This run uses the ASAP7 PDK with modified .lib files. The gates' delay, capacitance and power values were changed, so the results differ from those of the original ASAP7. The other PDK files (.lef, .gds, wire RC) are unchanged.

--- src/rtl/axis_rr_arbiter.sv ---
// Packet-level round-robin arbiter: shares one AXI-Stream slave between NUM_SRC masters,
// holding each grant until the tlast beat and rotating priority after every packet.
module axis_rr_arbiter #(
   parameter int NUM_SRC = 4,
   parameter int DATA_W  = 8,
   parameter int ID_W    = 2,
   parameter int CNT_W   = 16
) (
   input  logic                      axis_aclk,
   input  logic                      axis_aresetn,
   input  logic [NUM_SRC-1:0]        s_axis_tvalid,
   input  logic [NUM_SRC*DATA_W-1:0] s_axis_tdata,
   input  logic [NUM_SRC-1:0]        s_axis_tlast,
   output logic [NUM_SRC-1:0]        s_axis_tready,
   output logic                      m_axis_tvalid,
   output logic [DATA_W-1:0]         m_axis_tdata,
   output logic                      m_axis_tlast,
   output logic [ID_W-1:0]           m_axis_tid,
   input  logic                      m_axis_tready,
   output logic                      busy,
   output logic [CNT_W-1:0]          pkt_cnt
);

   typedef enum logic {IDLE, BUSY} state_t;

   state_t            state_q, state_d;
   logic [ID_W-1:0]   grant_q, grant_d;
   logic [ID_W-1:0]   last_grant_q, last_grant_d;
   logic [CNT_W-1:0]  pkt_cnt_q, pkt_cnt_d;

   logic              sel_valid;
   logic              sel_last;
   logic [DATA_W-1:0] sel_data;
   logic              req_found;
   logic [ID_W-1:0]   req_idx;
   logic [ID_W-1:0]   scan_idx;

   // Source selected by the current grant
   always_comb begin
      sel_valid = 1'b0;
      sel_last  = 1'b0;
      sel_data  = '0;
      for (int i = 0; i < NUM_SRC; i++) begin
         if (grant_q == ID_W'(i)) begin
            sel_valid = s_axis_tvalid[i];
            sel_last  = s_axis_tlast[i];
            sel_data  = s_axis_tdata[i*DATA_W +: DATA_W];
         end
      end
   end

   // Scan starts just after the last granted source, wrapping modulo NUM_SRC
   always_comb begin
      req_found = 1'b0;
      req_idx   = last_grant_q;
      scan_idx  = '0;
      for (int k = 1; k <= NUM_SRC; k++) begin
         scan_idx = ID_W'((int'(last_grant_q) + k) % NUM_SRC);
         if (!req_found && s_axis_tvalid[scan_idx]) begin
            req_found = 1'b1;
            req_idx   = scan_idx;
         end
      end
   end

   always_comb begin
      state_d       = state_q;
      grant_d       = grant_q;
      last_grant_d  = last_grant_q;
      pkt_cnt_d     = pkt_cnt_q;
      m_axis_tvalid = 1'b0;
      m_axis_tdata  = '0;
      m_axis_tlast  = 1'b0;
      s_axis_tready = '0;
      busy          = 1'b0;
      case (state_q)
         IDLE: begin
            if (req_found) begin
               grant_d = req_idx;
               state_d = BUSY;
            end
         end
         BUSY: begin
            busy                   = 1'b1;
            m_axis_tvalid          = sel_valid;
            m_axis_tdata           = sel_data;
            m_axis_tlast           = sel_last;
            s_axis_tready[grant_q] = m_axis_tready;
            if (sel_valid && m_axis_tready && sel_last) begin
               state_d      = IDLE;
               last_grant_d = grant_q;
               pkt_cnt_d    = pkt_cnt_q + CNT_W'(1);
            end
         end
         default: state_d = IDLE;
      endcase
   end

   // last_grant resets to the top index so the first scan after reset begins at source 0
   always_ff @(posedge axis_aclk or negedge axis_aresetn) begin
      if (!axis_aresetn) begin
         state_q      <= IDLE;
         grant_q      <= '0;
         last_grant_q <= ID_W'(NUM_SRC - 1);
         pkt_cnt_q    <= '0;
      end else begin
         state_q      <= state_d;
         grant_q      <= grant_d;
         last_grant_q <= last_grant_d;
         pkt_cnt_q    <= pkt_cnt_d;
      end
   end

   assign m_axis_tid = grant_q;
   assign pkt_cnt    = pkt_cnt_q;

endmodule

--- config.mk ---
export PLATFORM = asap7
export DESIGN_NAME = axis_rr_arbiter
export DESIGN_NICKNAME = d
export VERILOG_FILES = /design/src/rtl/axis_rr_arbiter.sv
export SDC_FILE = /design/constraint.sdc
export NUM_CORES = 1
export LEC_CHECK = 0
export BC_NLDM_LIB_FILES = /design/modified/asap7sc7p5t_AO_RVT_FF_nldm_211120.lib /design/modified/asap7sc7p5t_INVBUF_RVT_FF_nldm_220122.lib /design/modified/asap7sc7p5t_OA_RVT_FF_nldm_211120.lib /design/modified/asap7sc7p5t_SIMPLE_RVT_FF_nldm_211120.lib /design/modified/asap7sc7p5t_SEQ_RVT_FF_nldm_220123.lib
export BUFFER_PORTS_ARGS = -buffer_cell BUFx3_ASAP7_75t_R
export CORE_MARGIN = 0.5
export CORE_UTILIZATION = 40
export CORNER = BC
export CTS_BUF_LIST = BUFx8_ASAP7_75t_R
export CTS_CLUSTER_SIZE = 24
export DETAILED_ROUTE_END_ITERATION = 8
export GPL_TIMING_DRIVEN = 0
export PLACE_DENSITY = 0.77
export SETUP_SLACK_MARGIN = 5.0
export SLEW_MARGIN = 10
export SYNTH_ARGS = -nofsm -noshare
export SYNTH_HDL_FRONTEND = slang
export SYNTH_SLANG_ARGS = --single-unit
--- constraint.sdc ---
# times in ps, capacitances in fF
create_clock -name axis_aclk -period 350 [get_ports axis_aclk]
set_input_delay 17.5 -clock axis_aclk [delete_from_list [all_inputs] [get_ports axis_aclk]]
set_output_delay 17.5 -clock axis_aclk [all_outputs]
set_load 1 [all_outputs]
--- asap7_excerpts/config.mk ---
# Excerpt of asap7/config.mk
# The design's config.mk overrides what is set with ?=.
export DONT_USE_CELLS          = *x1p*_ASAP7* *xp*_ASAP7*
export DONT_USE_CELLS          += SDF* ICG*
export MIN_ROUTING_LAYER       ?= M2
export MIN_CLK_ROUTING_LAYER   ?= M4
export MAX_ROUTING_LAYER       ?= M7
--- asap7_excerpts/tech.lef ---
# Excerpt of asap7/lef/asap7_tech_1x_201209.lef
LAYER M1
  TYPE ROUTING ;
  DIRECTION VERTICAL ;
  PITCH 0.036 ;
  WIDTH 0.018 ;
END M1
LAYER M2
  TYPE ROUTING ;
  DIRECTION HORIZONTAL ;
  WIDTH 0.018 ;
  PITCH 0.045 0.036 ;
END M2
LAYER M3
  TYPE ROUTING ;
  DIRECTION VERTICAL ;
  PITCH 0.036 ;
  WIDTH 0.018 ;
END M3
LAYER M4
  TYPE ROUTING ;
  DIRECTION HORIZONTAL ;
  PITCH 0.048 ;
  WIDTH 0.024 ;
END M4
LAYER M5
  TYPE ROUTING ;
  DIRECTION VERTICAL ;
  PITCH 0.048 ;
  WIDTH 0.024 ;
END M5
LAYER M6
  TYPE ROUTING ;
  DIRECTION HORIZONTAL ;
  PITCH 0.064 ;
  WIDTH 0.032 ;
END M6
LAYER M7
  TYPE ROUTING ;
  DIRECTION VERTICAL ;
  PITCH 0.064 ;
  WIDTH 0.032 ;
  TYPE ROUTING ;
  DIRECTION VERTICAL ;
END M7
# Excerpt of asap7/lef/asap7sc7p5t_28_R_1x_220121a.lef
SITE asap7sc7p5t
  CLASS CORE ;
  SIZE 0.054 BY 0.270 ;
END asap7sc7p5t
--- asap7_excerpts/setRC.tcl ---
# Excerpt of asap7/setRC.tcl
# Resistance in kohm and capacitance in fF, per um of wire. Final timing uses extracted values instead.
set_layer_rc -layer M2 -resistance 4.62311E-02 -capacitance 1.84542E-01
set_layer_rc -layer M3 -resistance 3.63251E-02 -capacitance 1.53955E-01
set_layer_rc -layer M4 -resistance 2.03083E-02 -capacitance 1.89434E-01
set_layer_rc -layer M5 -resistance 1.93005E-02 -capacitance 1.71593E-01
set_layer_rc -layer M6 -resistance 1.18619E-02 -capacitance 1.76146E-01
set_layer_rc -layer M7 -resistance 1.25311E-02 -capacitance 1.47030E-01
set_wire_rc -signal -resistance 3.23151E-02 -capacitance 1.73323E-01
set_wire_rc -clock -resistance 5.13971E-02 -capacitance 1.44549E-01
--- asap7_excerpts/modified/cells.lib ---
/* Modified .lib (not the original ASAP7 values) */
/* An excerpt, not the whole library; the values are the modified ones that the flow read. Cells:
   for some kinds of gate, the type with the most instances after synthesis (run 1). It also covers
   part of the worst setup path after synthesis (run 1). Some of that path's arcs have their delay
   table, with only the index points near the path's slews and loads. Of an arc's conditions, only
   those that set its delay on the path are kept. Further tables are examples, with their first few
   index points only. All files have the units and conditions of the first. Other cells, attributes
   and tables are omitted. */
/* /design/modified/asap7sc7p5t_AO_RVT_FF_nldm_211120.lib (modified) */
library (asap7sc7p5t_AO_RVT_FF_nldm_211120) {
  delay_model : table_lookup;
  capacitive_load_unit (1,ff);
  leakage_power_unit : "1pW";
  time_unit : "1ps";
  voltage_unit : "1V";
  nom_voltage : 0.77;
  lu_table_template (delay_template_7x7_x1) {
    variable_1 : input_net_transition;
    variable_2 : total_output_net_capacitance;
  }
  cell (AO21x1_ASAP7_75t_R) {
    area : 0.08748;
    leakage_power () {
      value : 72.1733;
    }
    pin (Y) {
      direction : output;
      function : "(A1 * A2) + (B)";
      max_capacitance : 46.08;
      timing () {
        related_pin : "A1";
        timing_sense : positive_unate;
        timing_type : combinational;
        cell_rise (delay_template_7x7_x1) {
          index_1 ("5, 10");
          index_2 ("0.72, 1.44");
          values ( \
            "8.12163, 9.6199", \
            "8.69992, 10.2006" \
          );
        }
      }
    }
    pin (A1) {
      direction : input;
      capacitance : 0.465006;
      rise_capacitance : 0.465006;
      fall_capacitance : 0.458698;
    }
    pin (A2) {
      direction : input;
      capacitance : 0.47563;
      rise_capacitance : 0.47563;
      fall_capacitance : 0.475501;
    }
    pin (B) {
      direction : input;
      capacitance : 0.475847;
      rise_capacitance : 0.470113;
      fall_capacitance : 0.475847;
    }
  }
}
/* /design/modified/asap7sc7p5t_INVBUF_RVT_FF_nldm_220122.lib (modified) */
library (asap7sc7p5t_INVBUF_RVT_FF_nldm_211120) {
  lu_table_template (delay_template_7x7_x1) {
    variable_1 : input_net_transition;
    variable_2 : total_output_net_capacitance;
  }
  cell (BUFx2_ASAP7_75t_R) {
    area : 0.0729;
    leakage_power () {
      value : 40.0102;
    }
    pin (Y) {
      direction : output;
      function : "A";
      max_capacitance : 92.16;
    }
    pin (A) {
      direction : input;
      capacitance : 0.617435;
      rise_capacitance : 0.617435;
      fall_capacitance : 0.617075;
    }
  }
  cell (BUFx6f_ASAP7_75t_R) {
    area : 0.1458;
    pin (Y) {
      direction : output;
      function : "A";
      max_capacitance : 184.32;
      timing () {
        related_pin : "A";
        timing_sense : positive_unate;
        timing_type : combinational;
        cell_rise (delay_template_7x7_x1) {
          index_1 ("10, 20, 40");
          index_2 ("2.88, 5.76, 11.52");
          values ( \
            "6.88781, 7.80046, 9.37294", \
            "8.25682, 9.18005, 10.7593", \
            "10.1323, 11.0814, 12.7003" \
          );
        }
      }
    }
    pin (A) {
      direction : input;
      capacitance : 1.42648;
      rise_capacitance : 1.42648;
      fall_capacitance : 1.42269;
    }
  }
  cell (INVx1_ASAP7_75t_R) {
    area : 0.04374;
    leakage_power () {
      value : 27.0714;
    }
    pin (Y) {
      direction : output;
      function : "!A";
      max_capacitance : 46.08;
      timing () {
        related_pin : "A";
        timing_sense : negative_unate;
        timing_type : combinational;
        cell_rise (delay_template_7x7_x1) {
          index_1 ("5, 10");
          index_2 ("0.72, 1.44, 2.88");
          values ( \
            "3.29476, 4.54755, 7.0007", \
            "4.23236, 5.61434, 8.05645" \
          );
        }
      }
    }
    pin (A) {
      direction : input;
      capacitance : 0.55381;
      rise_capacitance : 0.553779;
      fall_capacitance : 0.55381;
    }
  }
}
/* /design/modified/asap7sc7p5t_OA_RVT_FF_nldm_211120.lib (modified) */
library (asap7sc7p5t_OA_RVT_FF_nldm_211120) {
  lu_table_template (delay_template_7x7_x1) {
    variable_1 : input_net_transition;
    variable_2 : total_output_net_capacitance;
  }
  cell (OA211x2_ASAP7_75t_R) {
    area : 0.11664;
    leakage_power () {
      value : 74.7116;
    }
    pin (Y) {
      direction : output;
      function : "(A1 * B * C) + (A2 * B * C)";
      max_capacitance : 92.16;
      timing () {
        related_pin : "B";
        timing_sense : positive_unate;
        timing_type : combinational;
        when : "(A1 * A2 * C)";
        cell_fall (delay_template_7x7_x1) {
          index_1 ("5, 10, 20");
          index_2 ("1.44, 2.88");
          values ( \
            "17.3882, 19.3459", \
            "18.4651, 20.4205", \
            "20.5919, 22.5501" \
          );
        }
      }
    }
    pin (A1) {
      direction : input;
      capacitance : 0.432933;
      rise_capacitance : 0.429311;
      fall_capacitance : 0.432933;
    }
    pin (A2) {
      direction : input;
      capacitance : 0.456335;
      rise_capacitance : 0.456054;
      fall_capacitance : 0.456335;
    }
    pin (B) {
      direction : input;
      capacitance : 0.349614;
      rise_capacitance : 0.349614;
      fall_capacitance : 0.344233;
    }
    pin (C) {
      direction : input;
      capacitance : 0.357809;
      rise_capacitance : 0.357809;
      fall_capacitance : 0.351314;
    }
  }
}
/* /design/modified/asap7sc7p5t_SIMPLE_RVT_FF_nldm_211120.lib (modified) */
library (asap7sc7p5t_SIMPLE_RVT_FF_nldm_250407) {
  lu_table_template (delay_template_7x7) {
    variable_1 : input_net_transition;
    variable_2 : total_output_net_capacitance;
  }
  power_lut_template (power_template_7x7) {
    variable_1 : input_transition_time;
    variable_2 : total_output_net_capacitance;
  }
  cell (AND2x2_ASAP7_75t_R) {
    area : 0.08748;
    cell_leakage_power : 82.2506;
    leakage_power () {
      value : 82.2506;
    }
    pin (Y) {
      direction : output;
      function : "(A * B)";
      max_capacitance : 92.16;
      timing () {
        related_pin : "A";
        timing_sense : positive_unate;
        timing_type : combinational;
        cell_rise (delay_template_7x7) {
          index_1 ("5, 10, 20");
          index_2 ("1.44, 2.88");
          values ( \
            "8.20949, 9.6152", \
            "8.75745, 10.1618", \
            "9.73538, 11.1472" \
          );
        }
      }
      internal_power () {
        related_pin : "B";
        rise_power (power_template_7x7) {
          index_1 ("5, 10");
          index_2 ("1.44, 2.88, 5.76");
          values ( \
            "0.565925, 0.584823, 0.603013", \
            "0.557367, 0.573886, 0.593916" \
          );
        }
      }
    }
    pin (A) {
      direction : input;
      capacitance : 0.520285;
      rise_capacitance : 0.520285;
      fall_capacitance : 0.509897;
    }
    pin (B) {
      direction : input;
      capacitance : 0.53085;
      rise_capacitance : 0.530048;
      fall_capacitance : 0.53085;
    }
  }
  cell (NAND2x1_ASAP7_75t_R) {
    area : 0.08748;
    cell_leakage_power : 37.9719;
    leakage_power () {
      value : 37.9719;
    }
    pin (Y) {
      direction : output;
      function : "(!A) + (!B)";
      max_capacitance : 46.08;
      timing () {
        related_pin : "A";
        timing_sense : negative_unate;
        timing_type : combinational;
        cell_fall (delay_template_7x7) {
          index_1 ("5, 10");
          index_2 ("0.72, 1.44, 2.88");
          values ( \
            "4.30865, 5.44861, 7.67896", \
            "4.96031, 6.2259, 8.48616" \
          );
        }
      }
    }
    pin (A) {
      direction : input;
      capacitance : 0.917133;
      rise_capacitance : 0.917133;
      fall_capacitance : 0.888513;
    }
    pin (B) {
      direction : input;
      capacitance : 0.918467;
      rise_capacitance : 0.917099;
      fall_capacitance : 0.918467;
    }
  }
  cell (NOR2x1_ASAP7_75t_R) {
    area : 0.08748;
    cell_leakage_power : 44.038;
    leakage_power () {
      value : 44.038;
    }
    pin (Y) {
      direction : output;
      function : "(!A * !B)";
      max_capacitance : 46.08;
      timing () {
        related_pin : "A";
        timing_sense : negative_unate;
        timing_type : combinational;
        cell_rise (delay_template_7x7) {
          index_1 ("5, 10");
          index_2 ("0.72, 1.44");
          values ( \
            "5.21697, 6.66946", \
            "6.15405, 7.6529" \
          );
        }
      }
    }
    pin (A) {
      direction : input;
      capacitance : 1.14391;
      rise_capacitance : 1.10539;
      fall_capacitance : 1.14391;
    }
    pin (B) {
      direction : input;
      capacitance : 1.1594;
      rise_capacitance : 1.1594;
      fall_capacitance : 1.15734;
    }
  }
  cell (OR3x1_ASAP7_75t_R) {
    area : 0.08748;
    cell_leakage_power : 42.2279;
    leakage_power () {
      value : 42.2279;
    }
    pin (Y) {
      direction : output;
      function : "(A) + (B) + (C)";
      max_capacitance : 46.08;
    }
    pin (A) {
      direction : input;
      capacitance : 0.601399;
      rise_capacitance : 0.601399;
      fall_capacitance : 0.60027;
    }
    pin (B) {
      direction : input;
      capacitance : 0.564132;
      rise_capacitance : 0.553343;
      fall_capacitance : 0.564132;
    }
    pin (C) {
      direction : input;
      capacitance : 0.594567;
      rise_capacitance : 0.58251;
      fall_capacitance : 0.594567;
    }
  }
  cell (OR4x1_ASAP7_75t_R) {
    area : 0.10206;
    pin (Y) {
      direction : output;
      function : "(A) + (B) + (C) + (D)";
      max_capacitance : 46.08;
      timing () {
        related_pin : "D";
        timing_sense : positive_unate;
        timing_type : combinational;
        cell_fall (delay_template_7x7) {
          index_1 ("5, 10");
          index_2 ("1.44, 2.88");
          values ( \
            "25.8031, 30.0865", \
            "26.5247, 30.8035" \
          );
        }
      }
    }
    pin (A) {
      direction : input;
      capacitance : 0.604376;
      rise_capacitance : 0.604376;
      fall_capacitance : 0.60295;
    }
    pin (B) {
      direction : input;
      capacitance : 0.564553;
      rise_capacitance : 0.553972;
      fall_capacitance : 0.564553;
    }
    pin (C) {
      direction : input;
      capacitance : 0.563347;
      rise_capacitance : 0.551693;
      fall_capacitance : 0.563347;
    }
    pin (D) {
      direction : input;
      capacitance : 0.580008;
      rise_capacitance : 0.567336;
      fall_capacitance : 0.580008;
    }
  }
  cell (TIEHIx1_ASAP7_75t_R) {
    area : 0.04374;
    cell_leakage_power : 0.761064;
    leakage_power () {
      value : 0.761064;
    }
    pin (H) {
      direction : output;
      function : "1";
    }
  }
  cell (XNOR2x1_ASAP7_75t_R) {
    area : 0.17496;
    cell_leakage_power : 135.669;
    leakage_power () {
      value : 135.669;
    }
    pin (Y) {
      direction : output;
      function : "(A * B) + (!A * !B)";
      max_capacitance : 46.08;
      timing () {
        related_pin : "B";
        timing_sense : positive_unate;
        timing_type : combinational;
        when : "A";
        cell_fall (delay_template_7x7) {
          index_1 ("10, 20");
          index_2 ("0.72, 1.44, 2.88");
          values ( \
            "11.8711, 13.2927, 15.8867", \
            "14.304, 15.7253, 18.3205" \
          );
        }
      }
      internal_power () {
        related_pin : "B";
        rise_power (power_template_7x7) {
          index_1 ("5, 10, 20");
          index_2 ("0.72, 1.44, 2.88");
          values ( \
            "0.837186, 0.840744, 0.84432", \
            "0.82679, 0.831746, 0.836399", \
            "0.823909, 0.826588, 0.829227" \
          );
        }
      }
    }
    pin (A) {
      direction : input;
      capacitance : 1.5131;
      rise_capacitance : 1.47292;
      fall_capacitance : 1.5131;
    }
    pin (B) {
      direction : input;
      capacitance : 1.52932;
      rise_capacitance : 1.51645;
      fall_capacitance : 1.52932;
    }
  }
}
/* /design/modified/asap7sc7p5t_SEQ_RVT_FF_nldm_220123.lib (modified) */
library (asap7sc7p5t_SEQ_RVT_FF_nldm_220123) {
  lu_table_template (delay_template_7x7) {
    variable_1 : input_net_transition;
    variable_2 : total_output_net_capacitance;
  }
  power_lut_template (passive_power_template_7x1) {
    variable_1 : input_transition_time;
  }
  cell (DFFASRHQNx1_ASAP7_75t_R) {
    area : 0.37908;
    leakage_power () {
      value : 122.029;
    }
    pin (QN) {
      direction : output;
      function : "IQN";
      max_capacitance : 46.08;
      timing () {
        related_pin : "CLK";
        timing_sense : non_unate;
        timing_type : rising_edge;
        cell_rise (delay_template_7x7) {
          index_1 ("5, 10");
          index_2 ("1.44, 2.88, 5.76");
          values ( \
            "20.6427, 23.6158, 28.5515", \
            "21.4205, 24.395, 29.3298" \
          );
        }
      }
    }
    pin (CLK) {
      direction : input;
      capacitance : 0.533341;
      rise_capacitance : 0.533341;
      fall_capacitance : 0.533135;
      internal_power () {
        when : "(!D * !RESETN * !SETN * !QN)";
        rise_power (passive_power_template_7x1) {
          index_1 ("5, 10, 20");
          values ( \
            "0.32112, 0.316474, 0.311973" \
          );
        }
      }
    }
    pin (D) {
      direction : input;
      capacitance : 0.660835;
      rise_capacitance : 0.660835;
      fall_capacitance : 0.657742;
    }
    pin (RESETN) {
      direction : input;
      capacitance : 0.851084;
      rise_capacitance : 0.851084;
      fall_capacitance : 0.848321;
    }
    pin (SETN) {
      direction : input;
      capacitance : 1.23433;
      rise_capacitance : 1.23184;
      fall_capacitance : 1.23433;
    }
    ff (IQN,IQNN) {
      clear : "!SETN";
      clocked_on : "CLK";
      next_state : "!D";
      preset : "!RESETN";
    }
  }
}
# results with the modified .lib
Yosys cells after proc, flatten, opt, wreduce, memory -nomap -nowiden --
Cells that the tools add are included.
Cells by class: order comparisons 6, $add $sub $neg 5, div/mod/pow operators 0, equal/unequal tests 3, reductions and logical operators 12, shifts and indexed selects 0, multiply operators 0, multiplexer cells 38, bitwise operators 2
Operators by type and width (count):
- two-way mux 8 bit | 5
- two-way mux 1 bit | 22
- adder 16 x 1 -> 16 bit, second input constant | 1
- < comparator 2 x 3 -> 1 bit, second input constant | 5
- binary-select mux 1 bit (select 2 bit) | 4
- two-way mux 2 bit | 4
- logical AND 1 bit | 6
- adder 2 x 1 -> 2 bit, second input constant | 2
- adder 2 bit, second input constant | 2
- bitwise AND 4 bit | 1
- == test 2 bit, second input constant | 2
- two-way mux 4 bit | 1
- AND reduction 2 bit | 2
- logical NOT 1 bit | 3
- demux 1 bit (select 2 bit) | 1
- == test 2 x 1 -> 1 bit, second input constant | 1
- greater-or-equal comparator 2 x 1 -> 1 bit, second input constant | 1
- logical NOT 2 bit | 1
- one-hot mux 1 bit (2 select lines) | 1
- inverter 1 bit | 1
Word-level totals: memory bits (writable) 0, memory bits (read-only) 0, output and inout port bits 33, input port bits 43, memories kept 0, word-level logic and storage cells 70, bits in latches 0, register bits 21

Logic depth before layout (Yosys ltp) --
Gate-level depths: netlist (run 1).
depth in word-level cells 15, mapped depth 8, depth with buffers taken out 5

Worst setup path after synthesis (run 1) --
Ideal clock, no wire load.
kind flip-flop to flip-flop, from register grant_q[1], in the netlist m_axis_tid[1], to register pkt_cnt_q[2], in the netlist pkt_cnt[2], stages on the path, launching flop included 9, period minus slack after synthesis 132.1 ps, data required time 347.2 ps, library setup time 2.8 ps, path buffers 3, path slack 217.9 ps, data arrival time 129.3 ps, path through DFFASRHQNx1 > BUFx6f > NAND2x1 > OA211x2 > OR4x1 > BUFx3 > BUFx12f > OR4x1 > XNOR2x1
On the way: longest elaborated chain between the ends 8, elaborated cells on any way between the ends 15, classes of those cells 3 x eq/ne; 8 x mux; 4 x reduce/logical
Ends and longest elaborated chain:
- from (decl) | line 27 | logic [ID_W-1:0] grant_q, grant_d;
- from (signal assigned) | line 108 | grant_q <= grant_d;
- logical NOT 2 bit | line 44 | if (grant_q == ID_W'(i)) begin
- two-way mux 1 bit (4 in a row) | line 44
- logical AND 1 bit | line 89 | if (sel_valid && m_axis_tready && sel_last) begin
- logical AND 1 bit * | line 89
- AND reduction 2 bit (no line) *
- to (signal assigned) | line 110 | pkt_cnt_q <= pkt_cnt_d;
- to (decl) | line 29 | logic [CNT_W-1:0] pkt_cnt_q, pkt_cnt_d;
Mark *: on every way between the ends. The rest lies on a longest branch, timed or not. A chain may end at the register's enable or synchronous reset.

Worst setup path in the final report (run 1) --
from register grant_q[1], in the netlist m_axis_tid[1], to output m_axis_tdata[3]
On the way: longest elaborated chain between the ends 6, elaborated cells on any way between the ends 9, classes of those cells 3 x eq/ne; 5 x mux; 1 x reduce/logical
Ends and longest elaborated chain:
- logical NOT 2 bit | line 44
- two-way mux 8 bit (3 in a row) | line 44
- two-way mux 8 bit * | line 44
- two-way mux 8 bit * | line 76 | case (state_q)
- to (decl) | line 16 | output logic [DATA_W-1:0] m_axis_tdata,
Marked as above.

The excerpt's cells in the synthesized netlist (run 1) --
Instances and area:
- INVx1 | count 29, area of all instances 1.268 sq um
- DFFASRHQNx1 | count 21, area of all instances 7.961 sq um
- AND2x2 | count 19, area of all instances 1.662 sq um
- AO21x1 | count 19, area of all instances 1.662 sq um
- OR3x1 | count 15, area of all instances 1.312 sq um
- BUFx2 | count 15, area of all instances 1.094 sq um
- OA211x2 | count 12, area of all instances 1.400 sq um
- XNOR2x1 | count 10, area of all instances 1.750 sq um
- OR4x1 | count 10, area of all instances 1.021 sq um
- NAND2x1 | count 6, area of all instances 0.525 sq um
- BUFx6f | count 1, area of all instances 0.146 sq um
- NOR2x1 | count 1, area of all instances 0.087 sq um
- TIEHIx1 | count 1, area of all instances 0.044 sq um
- other types (12) | count 35, area of all instances 3.966 sq um
- total | count 194, area of all instances 23.897 sq um

Cell delays on the worst setup path before layout (run 1) --
Ideal clock, no wire load.
Start of the path: kind flip-flop to flip-flop, clock arrival at the launching flip-flop 0.0 ps
Arcs:
- DFFASRHQNx1 | pins CLK -> QN, edge in and out rise -> rise, input transition 0.0 ps, fanout 2, load 2.34 fF, arc delay 21.7 ps
- BUFx6f | pins A -> Y, edge in and out rise -> rise, input transition 12.3 ps, fanout 10, load 6.13 fF, arc delay 8.2 ps
- NAND2x1 | pins A -> Y, edge in and out rise -> fall, input transition 5.2 ps, fanout 1, load 0.34 fF, arc delay 3.7 ps
- OA211x2 | pins B -> Y, edge in and out fall -> fall, input transition 3.4 ps, fanout 2, load 1.13 fF, arc delay 16.6 ps
- OR4x1 | pins C -> Y, edge in and out fall -> fall, input transition 7.1 ps, fanout 1, load 0.74 fF, arc delay 23.2 ps
- BUFx3 | pins A -> Y, edge in and out fall -> fall, input transition 9.1 ps, fanout 9, load 7.07 fF, arc delay 10.2 ps
- BUFx12f | pins A -> Y, edge in and out fall -> fall, input transition 8.0 ps, fanout 10, load 6.83 fF, arc delay 7.3 ps
- OR4x1 | pins D -> Y, edge in and out fall -> fall, input transition 3.8 ps, fanout 1, load 1.53 fF, arc delay 25.9 ps
- XNOR2x1 | pins B -> Y, edge in and out fall -> fall, input transition 12.9 ps, fanout 1, load 0.66 fF, arc delay 12.4 ps
End of the path: data arrival time 129.3 ps, data required time 347.2 ps, path slack 217.9 ps

# results with the modified .lib
==> results of run 1 <==
-- stage by stage --
| stage | utilization [%] | total power [W] |
|---|---|---|
| floorplan | - | 0.000423 |
| global placement | 56.9 | 0.000546 |
| detailed placement | 56.9 | 0.000549 |
| CTS | 57.9 | 0.000616 |
| global route | 57.9 | 0.000636 |
| finish | 57.9 | 0.000612 |
-- where the power goes --
group	switching [W]	leakage, nW	total [W]	internal (W)
Sequential	0.0000241	1.48	0.000123	0.0000990
Combinational	0.000171	11.1	0.000422	0.000251
Clock	0.0000313	0.251	0.0000665	0.0000353
Total	0.000227	12.8	0.000612	0.000385
-- metal layers --
| metal | global-route usage (%) | part of all wire, % |
|---|---|---|
| M3 | 16.6 | 50 |
| M6 | 0 | 0 |
| M7 | 0 | 0 |
| M5 | 3.31 | 7.7 |
| M4 | 2.15 | 7.9 |
| M2 | 16.5 | 34 |
-- cells by family (layout without fill, tap and decap cells) --
kind of cell / count (synthesis) / after routing
and+or+nand+nor: 68 / 68
AOI/OAI and AO/OA: 42 / 42
DFF: 21 / 21
other: 1 / 21
buffers and inverters: 47 / 126
xor gates and xnor gates: 15 / 15
-- worst register-to-register path, stage by stage, from the launching register on --
cell and delay, ps:
DFFASRHQNx1 23, BUFx6f 9, NAND2x1 5, OA211x2 17, OR4x1 25, BUFx3 11, BUFx12f 8, OR4x1 27
XNOR2x1 13
-- sequential cells by signal, summed over array words and instances, names as in the netlist --
signal / count
m_axis_tid: 2
pkt_cnt: 16
last_grant_q: 2
state_q: 1
-- final cells by class --
class                      instances  area share [%]
tie                               21            2.74
clock inverter                     1           0.217
tap                               56            4.87
clock buffer                       3            1.56
buffer                            18            4.74
multi-input combinational        125            38.8
timing repair buffer              75            19.5
inverter                          29            3.78
sequential                        21            23.7
-- cell usage in the layout, fill, tap and decap left out --
cell | Yosys | layout
TIEHIx1 | 1 | 21
OAI21x1 | 3 | 3
BUFx3 | 1 | 76
BUFx12f | 1 | 1
AND2x2 | 19 | 19
NAND2x1 | 6 | 6
XNOR2x1 | 10 | 10
NOR2x1 | 1 | 1
BUFx6f | 1 | 1
AND3x1 | 4 | 4
OR3x1 | 15 | 15
XNOR2x2 | 5 | 5
OR2x2 | 9 | 9
INVx1 | 29 | 29
DFFASRHQNx1 | 21 | 21
BUFx2 | 15 | 15
AOI21x1 | 1 | 1
AO21x1 | 19 | 19
OA21x2 | 5 | 5
BUFx8 | 0 | 3
INVx3 | 0 | 1
OR5x1 | 3 | 3
OA211x2 | 12 | 12
AO22x1 | 1 | 1
AO32x1 | 1 | 1
OR4x1 | 10 | 10
AND4x1 | 1 | 1
-- worst paths after layout --
check                                  end  slack [ps]  cells past startpoint
min in group axis_aclk         pkt_cnt[15]          23                      2
setup reg to reg                pkt_cnt[2]         210                      8
hold reg to reg                pkt_cnt[15]          23                      2
hold / removal                 pkt_cnt[11]           2                      1
setup / recovery           m_axis_tdata[3]         202                      8
max in group asynchronous  last_grant_q[0]         334                      1
==> impl_metrics.yaml, run 1 <==
outcome:
  status: "finished, final reports clean"
clock_network:
  clkLatencyLatePin_ps: 19
  cts-root-buf: "BUFx8"
  numCtsBuffers: 3
  htreeDepth: 1
  cts_resized: 0
  cts_sinks: 21
  post_cts.repair.setup_buffers: 0
  cts_tree: "done"
  cts_buffer_depth: 2
  postCtsHoldBufs: 0
  cts.clk_slew.worst_paths_ps: 7
synth:
  synth_simple_gate_area_share_pct: 25.9
  yosysSeqAreaShare_pct: 33.3
  yosysMostFrequentCell: "INVx1"
  synth_xor_area_share_pct: 10.7
  yosysWarnings: 1
  ys.flop_type: "DFFASRHQNx1"
  synth.top_cells.by_count: "INVx1 (29), DFFASRHQNx1 (21), AND2x2 (19), AO21x1 (19)"
  post_synth.cell_area_avg_sq_um: 0.123
  async_flop_share_pct: 100
  synth_comb_area_leader: "simple AND/OR/NAND/NOR gates"
  synth_top_area_cell: "DFFASRHQNx1"
  synth_cells: 194
  ys_seq_elements: 21
  synth_compound_area_share_pct: 17.9
  synthesis.area_sq_um: 23.9
  synth_area_leaders: "DFFASRHQNx1 (33%), XNOR2x1 (7.3%), AND2x2 (7.0%), AO21x1 (7.0%), OA211x2 (5.9%)"
  ys_types: 25
  synthAdderAreaFrac_pct: 0
  synth_top_area_share_pct: 33.3
setup_path:
  path_class: "register to output pin"
  crit_chain: "BUFx6f -> BUFx2 -> INVx1 -> AO21x1 -> OR2x2 -> OA211x2 -> BUFx2 -> BUFx3"
  reg2reg_from: "m_axis_tid[1]"
  cp-startpoint: "m_axis_tid[1]"
  arrival_ps: 130
  worst-path-buf-inv: 5
  slowest_stage: "DFFASRHQNx1"
  path_delay_family: "buffers and inverters"
  slowest_delay_ps: 23
  required_ps: 333
  end_kind: "output pin"
  cp_max_fo: 10
  critPathMostFrequentCell: "BUFx2"
  critPathLaunchType: "register"
placement:
  numPortBuffers: 75
  post-place-ws_ps: 211
  dp_hpwl_um: 387
  routabilityCongestion: 0.551
  post-place-cells: 345
  placed_area_sq_um: 33.0
power_and_ir_drop:
  leakage_nw: 12.8
  vdd_ir_drop_max_mv: 3.83
  power.density_mw_per_mm2: 18200
sta:
  maxSlewHeadroom_pct: 88.9
  finalHoldViolCount: 0
  fin_tns_setup_ps: 0
  holdWs_ps: 1.59
  maxClockFrequency_mhz: 6780
  clock_skew_ps: 1.02
  layout_setup_ws_ps: 202
  min_period_over_period_pct: 42.2
  setup_violations: 0
  period_needed_ps: 148
  worstMarginPinSlew_ps: 35.5
  drv_slew: 0
  rsz0062_at_grt: "false"
finish:
  final_cells: 349
  finish.instance_area_sq_um: 33.6
  multi_input_area_sq_um: 13.0
  finalNetCount: 337
  area_growth_pct: 40.4
  diodes: 0
  fill_cells: 333
  regArea_sq_um: 7.96
  drive_above_1_share_pct: 50.2
worst_hold_path:
  hold_path.class: "primary input to asynchronous set/reset pin"
global_routing:
  grt_max_degree: 22
  grt-ovfl-total: 0
  track_usage_pct: 7.94
  first_global_vias: 2011
  grt_pass1_wl_um: 806
floorplanning:
  fp-row-count: 28
  die-area_sq_um: 76.2
  die_x_um: 8.73
  start_util_pct: 41.2
  dieHeight_um: 8.73
  core_area_sq_um: 58.0
  pin_count: 76
drt:
  firstDrtPassIters: 2
  vias_per_cell: 5.78
  drcViolationCount: 0
  wirelength_um: 479
  vias: 2017
  wl_per_cell_um: 1.37
  dr_wl_m3_um: 240
  antenna_left: 0
  m2_length_um: 163
  drt-initial-drc-count: 24
  dr_wl_m4_um: 38
run:
  cap_violations: 0
No activity file was read; power rests on OpenSTA's default activity.
==> inputs of run 2 (changes only) <==
==> constraint.sdc (replaced) <==
# times in ps, capacitances in fF
create_clock -name axis_aclk -period 150 [get_ports axis_aclk]
set_input_delay 7.5 -clock axis_aclk [delete_from_list [all_inputs] [get_ports axis_aclk]]
set_output_delay 7.5 -clock axis_aclk [all_outputs]
set_load 1 [all_outputs]
# results with the modified .lib
==> run 2 against run 1 <==
Compared with the run above: flip-flop and latch count stayed put; wire length is 0.84% higher; hold slack better by 2.2 ps; largest cell class unchanged; largest power group unchanged.
==> impl_metrics.yaml, run 2 (synthesis gave the netlist of run 1 again) <==
outcome:
  status: "finished, final reports clean"
placement:
  dp_hpwl_um: 387
  placed_area_sq_um: 33.0
  routabilityCongestion: 0.551
  numPortBuffers: 75
drt:
  firstDrtPassIters: 2
  m2_length_um: 162
  vias: 2023
  dr_wl_m3_um: 244
  wl_per_cell_um: 1.37
  vias_per_cell: 5.75
  wirelength_um: 483
  drt-initial-drc-count: 27
  dr_wl_m4_um: 38
  drcViolationCount: 0
  antenna_left: 0
finish:
  fin_util_pct: 58.3
  drive_above_1_share_pct: 50.7
  area_growth_pct: 41.4
  layout_commonest_cell: "BUFx3"
  finalNetCount: 340
  finish.instance_area_sq_um: 33.8
  final_cell_mix: "BUFx3 (76), INVx1 (29), DFFASRHQNx1 (21), TIEHIx1 (21)"
  diodes: 0
  largest_reg_flops: 16
floorplanning:
  die_x_um: 8.73
  fp-row-count: 28
  core_area_sq_um: 58.0
  pin_count: 76
  die-area_sq_um: 76.2
  start_util_pct: 41.2
  dieHeight_um: 8.73
setup_path:
  critPathLaunchType: "register"
  end_kind: "register"
  arrival_ps: 156
  required_ps: 166
  regToRegSetupSlack_ps: 10
  cp_max_fo: 10
  path_class: "register to register"
worst_hold_path:
  hold_path.class: "primary input to asynchronous set/reset pin"
clock_network:
  cts_buffer_depth: 2
  numCtsBuffers: 3
  cts_tree: "done"
  clkLatencyLatePin_ps: 19
  cts_sinks: 21
  htreeDepth: 1
  cts-root-buf: "BUFx8"
  cts_resized: 0
  cts.clk_slew.worst_paths_ps: 7
sta:
  setup_violations: 0
  holdWs_ps: 3.77
  worstMarginPinSlew_ps: 35.8
  drv_slew: 0
  clock_skew_ps: 1.11
  min_period_over_period_pct: 93.3
  maxClockFrequency_mhz: 7150
  rsz0062_at_grt: "false"
  finalHoldViolCount: 0
  maxSlewHeadroom_pct: 88.8
  period_needed_ps: 140
  fin_tns_setup_ps: 0
global_routing:
  track_usage_pct: 7.99
  grt_max_degree: 18
  grt-ovfl-total: 0
  first_global_vias: 2030
  grt_pass1_wl_um: 811
power_and_ir_drop:
  vdd_ir_drop_max_mv: 8.92
  leakage_nw: 12.9
  power.density_mw_per_mm2: 42300
run:
  cap_violations: 0
[run 2: changes by cell type in the layout (fill, tap and decap cells not counted)]
cell / previous run / this run
BUFx2: 15 / 18
[run 2: where the power goes]
group	total [W]	internal, W	switching [W]
registers	0.000287	0.000231	0.0000564
clock network	0.000155	0.0000822	0.0000727
logic	0.000986	0.000587	0.000399
total	0.00143	0.000900	0.000529
[run 2: timing repair]
item,in CTS,in global routing
hold buffers,3,0
endpoints found under the hold margin,21,0
setup buffers,0,0
[run 2: cell type report]
cell class                      instances  area [sq um]
Buffer                                 18          1.59
Clock buffer                            3         0.525
Clock inverter                          1        0.0729
Fill cell                             332          24.2
Inverter                               29          1.27
Multi-Input combinational cell        125          13.0
Sequential cell                        21          7.96
Tap cell                               56          1.63
Tie cell                               21         0.919
Timing Repair Buffer                   78          6.78
[run 2: per-layer routing]
metal / track usage [%] / share of wire [%] / up-vias
M2: 16.5 / 34 / 1020
M1: - / - / 808
M5: 3.26 / 7.7 / 0
M7: 0 / 0 / -
M4: 2.10 / 7.9 / 59
M6: 0 / 0 / 0
M3: 17.0 / 51 / 136
[run 2: final timing paths]
path | start | end | cells past startpoint
worst max-delay path | m_axis_tid[1] | pkt_cnt[2] | 8
worst min-delay path | axis_aresetn | pkt_cnt[1] | 3
worst max register to register | m_axis_tid[1] | pkt_cnt[2] | 8
worst min register to register | pkt_cnt[15] | pkt_cnt[15] | 2
max in group asynchronous | axis_aresetn | pkt_cnt[2] | 4
min in group axis_aclk | m_axis_tready | last_grant_q[0] | 4
[run 2: metrics by stage]
step                setup WS (ps)  power, W  instances
global route                 7.15   0.00149        352
finish                       10.1   0.00143        352
detailed placement           10.8   0.00128        345
floorplan                    17.9  0.000988        214
CTS                          9.93   0.00144        352
global placement             10.7   0.00127        345
[run 2: worst max-delay path, cell delays in order, from the launching register on]
cell	delay, ps
DFFASRHQNx1	23
BUFx6f	8
NAND2x1	4
OA211x2	17
OR4x1	25
BUFx3	10
BUFx12f	8
OR4x1	26
XNOR2x1	13
==> inputs of run 3 (changes only) <==
--- a/config.mk
+++ b/config.mk
@@ -15,6 +15,7 @@
 export DETAILED_ROUTE_END_ITERATION = 8
 export GPL_TIMING_DRIVEN = 0
 export PLACE_DENSITY = 0.77
+export RECOVER_POWER = 100
 export SETUP_SLACK_MARGIN = 5.0
 export SLEW_MARGIN = 10
 export SYNTH_ARGS = -nofsm -noshare
==> constraint.sdc (replaced) <==
# times in ps, capacitances in fF
create_clock -name axis_aclk -period 132 [get_ports axis_aclk]
set_input_delay 6.6 -clock axis_aclk [delete_from_list [all_inputs] [get_ports axis_aclk]]
set_output_delay 6.6 -clock axis_aclk [all_outputs]
set_load 1 [all_outputs]
# results with the modified .lib
==> run 3 against run 2 <==
Compared with the run above: the run now ends with negative setup slack unresolved; clock-buffer cell count stayed put; flip-flop and latch count stayed put; setup slack worse by 15 ps; critical path depth stayed put; first-iteration DRC count is 22% higher; total power is 16% higher; utilization is 0.75 points higher; sequential share of layout area is 0.30 points lower; die area stayed put; largest cell class unchanged.
==> impl_metrics.yaml, run 3 (synthesis gave the netlist of run 1 again) <==
outcome:
  status: "finished with violations"
  failed_checks: "negative setup slack"
sta:
  period_needed_ps: 137
  drv_slew: 0
  clock_skew_ps: 1.45
  finalHoldViolCount: 0
  rsz0062_at_grt: "true"
  layout_setup_ws_ps: -5.05
  min_period_over_period_pct: 104
  maxClockFrequency_mhz: 7300
  setup_violations: 19
  maxSlewHeadroom_pct: 88.4
  worstMarginPinSlew_ps: 37.0
  fin_tns_setup_ps: -44.0
power_and_ir_drop:
  leakage_nw: 12.9
  power.density_mw_per_mm2: 48300
  vdd_ir_drop_max_mv: 11.0
drt:
  firstDrtPassIters: 2
  drcViolationCount: 0
  wirelength_um: 489
  antenna_left: 0
  drt-initial-drc-count: 33
  vias_per_cell: 5.75
  vias: 2058
  wl_per_cell_um: 1.37
clock_network:
  htreeDepth: 1
  clkLatencyLatePin_ps: 19
  numCtsBuffers: 3
  cts_buffer_depth: 2
  cts_tree: "done"
  cts.clk_slew.worst_paths_ps: 7
  cts_sinks: 21
  cts-root-buf: "BUFx8"
placement:
  numPortBuffers: 75
  routabilityCongestion: 0.542
  post-place-ws_ps: -5.10
  dp_hpwl_um: 376
  post-place-cells: 345
global_routing:
  grt-ovfl-total: 0
  grt_pass1_wl_um: 836
  first_global_vias: 2066
  track_usage_pct: 8.33
  grt_max_degree: 17
finish:
  largest_reg_flops: 16
  multi_input_area_sq_um: 13.2
  finalNetCount: 346
  area_growth_pct: 43.2
  fill_cells: 342
  layout_commonest_cell: "BUFx3"
  drive_above_1_share_pct: 52.6
  final_cells: 358
  final_cell_mix: "BUFx3 (57), BUFx2 (41), INVx1 (28)"
  diodes: 0
  regArea_sq_um: 7.96
  fin_util_pct: 59.0
worst_hold_path:
  hold_path.class: "primary input to asynchronous set/reset pin"
floorplanning:
  die-area_sq_um: 76.2
  die_x_um: 8.73
  core_area_sq_um: 58.0
  pin_count: 76
  dieHeight_um: 8.73
  fp-row-count: 28
  start_util_pct: 41.2
setup_path:
  arrival_ps: 153
  path_class: "register to register"
  regToRegSetupSlack_ps: -5
  end_kind: "register"
  required_ps: 148
  cp_max_fo: 10
  critPathLaunchType: "register"
run:
  cap_violations: 0
[run 3: layout make-up]
type / count / area share (%)
sequential: 21 / 23.3
clock buffer: 3 / 1.53
multi-input combinational: 125 / 38.4
inverter: 29 / 3.83
tap: 56 / 4.77
clock inverter: 1 / 0.213
tie: 21 / 2.68
buffer: 18 / 4.86
timing repair buffer: 84 / 20.4
[run 3: worst paths after layout]
kind	from	endpoint	depth (start not counted)
worst min register to register	pkt_cnt[15]	pkt_cnt[15]	2
worst min-delay path	axis_aresetn	m_axis_tid[1]	4
max in group asynchronous	axis_aresetn	state_q	5
worst max register to register	m_axis_tid[1]	pkt_cnt[8]	8
worst max-delay path	m_axis_tid[1]	pkt_cnt[8]	8
min in group axis_aclk	m_axis_tready	last_grant_q[0]	4
[run 3: stage by stage]
stage	total power (W)	instance area (sq um)	hold WS, ps
after detailed placement	0.00145	33.0	13.7
after floorplan	0.00112	24.8	-6.55
after global routing	0.00173	34.2	7.36
after CTS	0.00169	34.5	4.86
final	0.00165	34.2	6.90
after global placement	0.00145	33.0	13.8
[run 3: layer usage]
| layer | vias up | global-route usage [%] | wire, um | share of wire (%) |
|---|---|---|---|---|
| M1 | 823 | - | - | - |
| M2 | 1045 | 18.8 | 179 | 37 |
| M3 | 131 | 16.0 | 229 | 47 |
| M4 | 59 | 2.42 | 40 | 8.2 |
| M5 | 0 | 3.65 | 39 | 8.0 |
| M6 | 0 | 0 | 0 | 0 |
| M7 | - | 0 | 0 | 0 |
[run 3: power by group]
part	leakage, nW	internal, W	switching (W)	total (W)
clock	0.251	0.0000935	0.0000814	0.000175
sequential	1.48	0.000262	0.0000596	0.000322
combinational	11.2	0.000683	0.000474	0.00116
[run 3: worst max-delay path: stages, from the launching register on]
cell,delay (ps)
DFFASRHQNx1,23
BUFx6f,8
NAND2x2,4
OA211x2,17
OR4x1,24
BUFx3,11
BUFx12f,8
OR4x1,25
XNOR2x1,13
[run 3: repair_timing]
| item | CTS | global route |
|---|---|---|
| gates resized for setup | 10 | 1 |
| gates cloned | 1 | 0 |
| endpoints found under the setup margin | 23 | 23 |
| hold buffers | 4 | 0 |
| hold endpoints to repair | 21 | 0 |
| pin swaps | 2 | 3 |
| setup buffers | 4 | 0 |
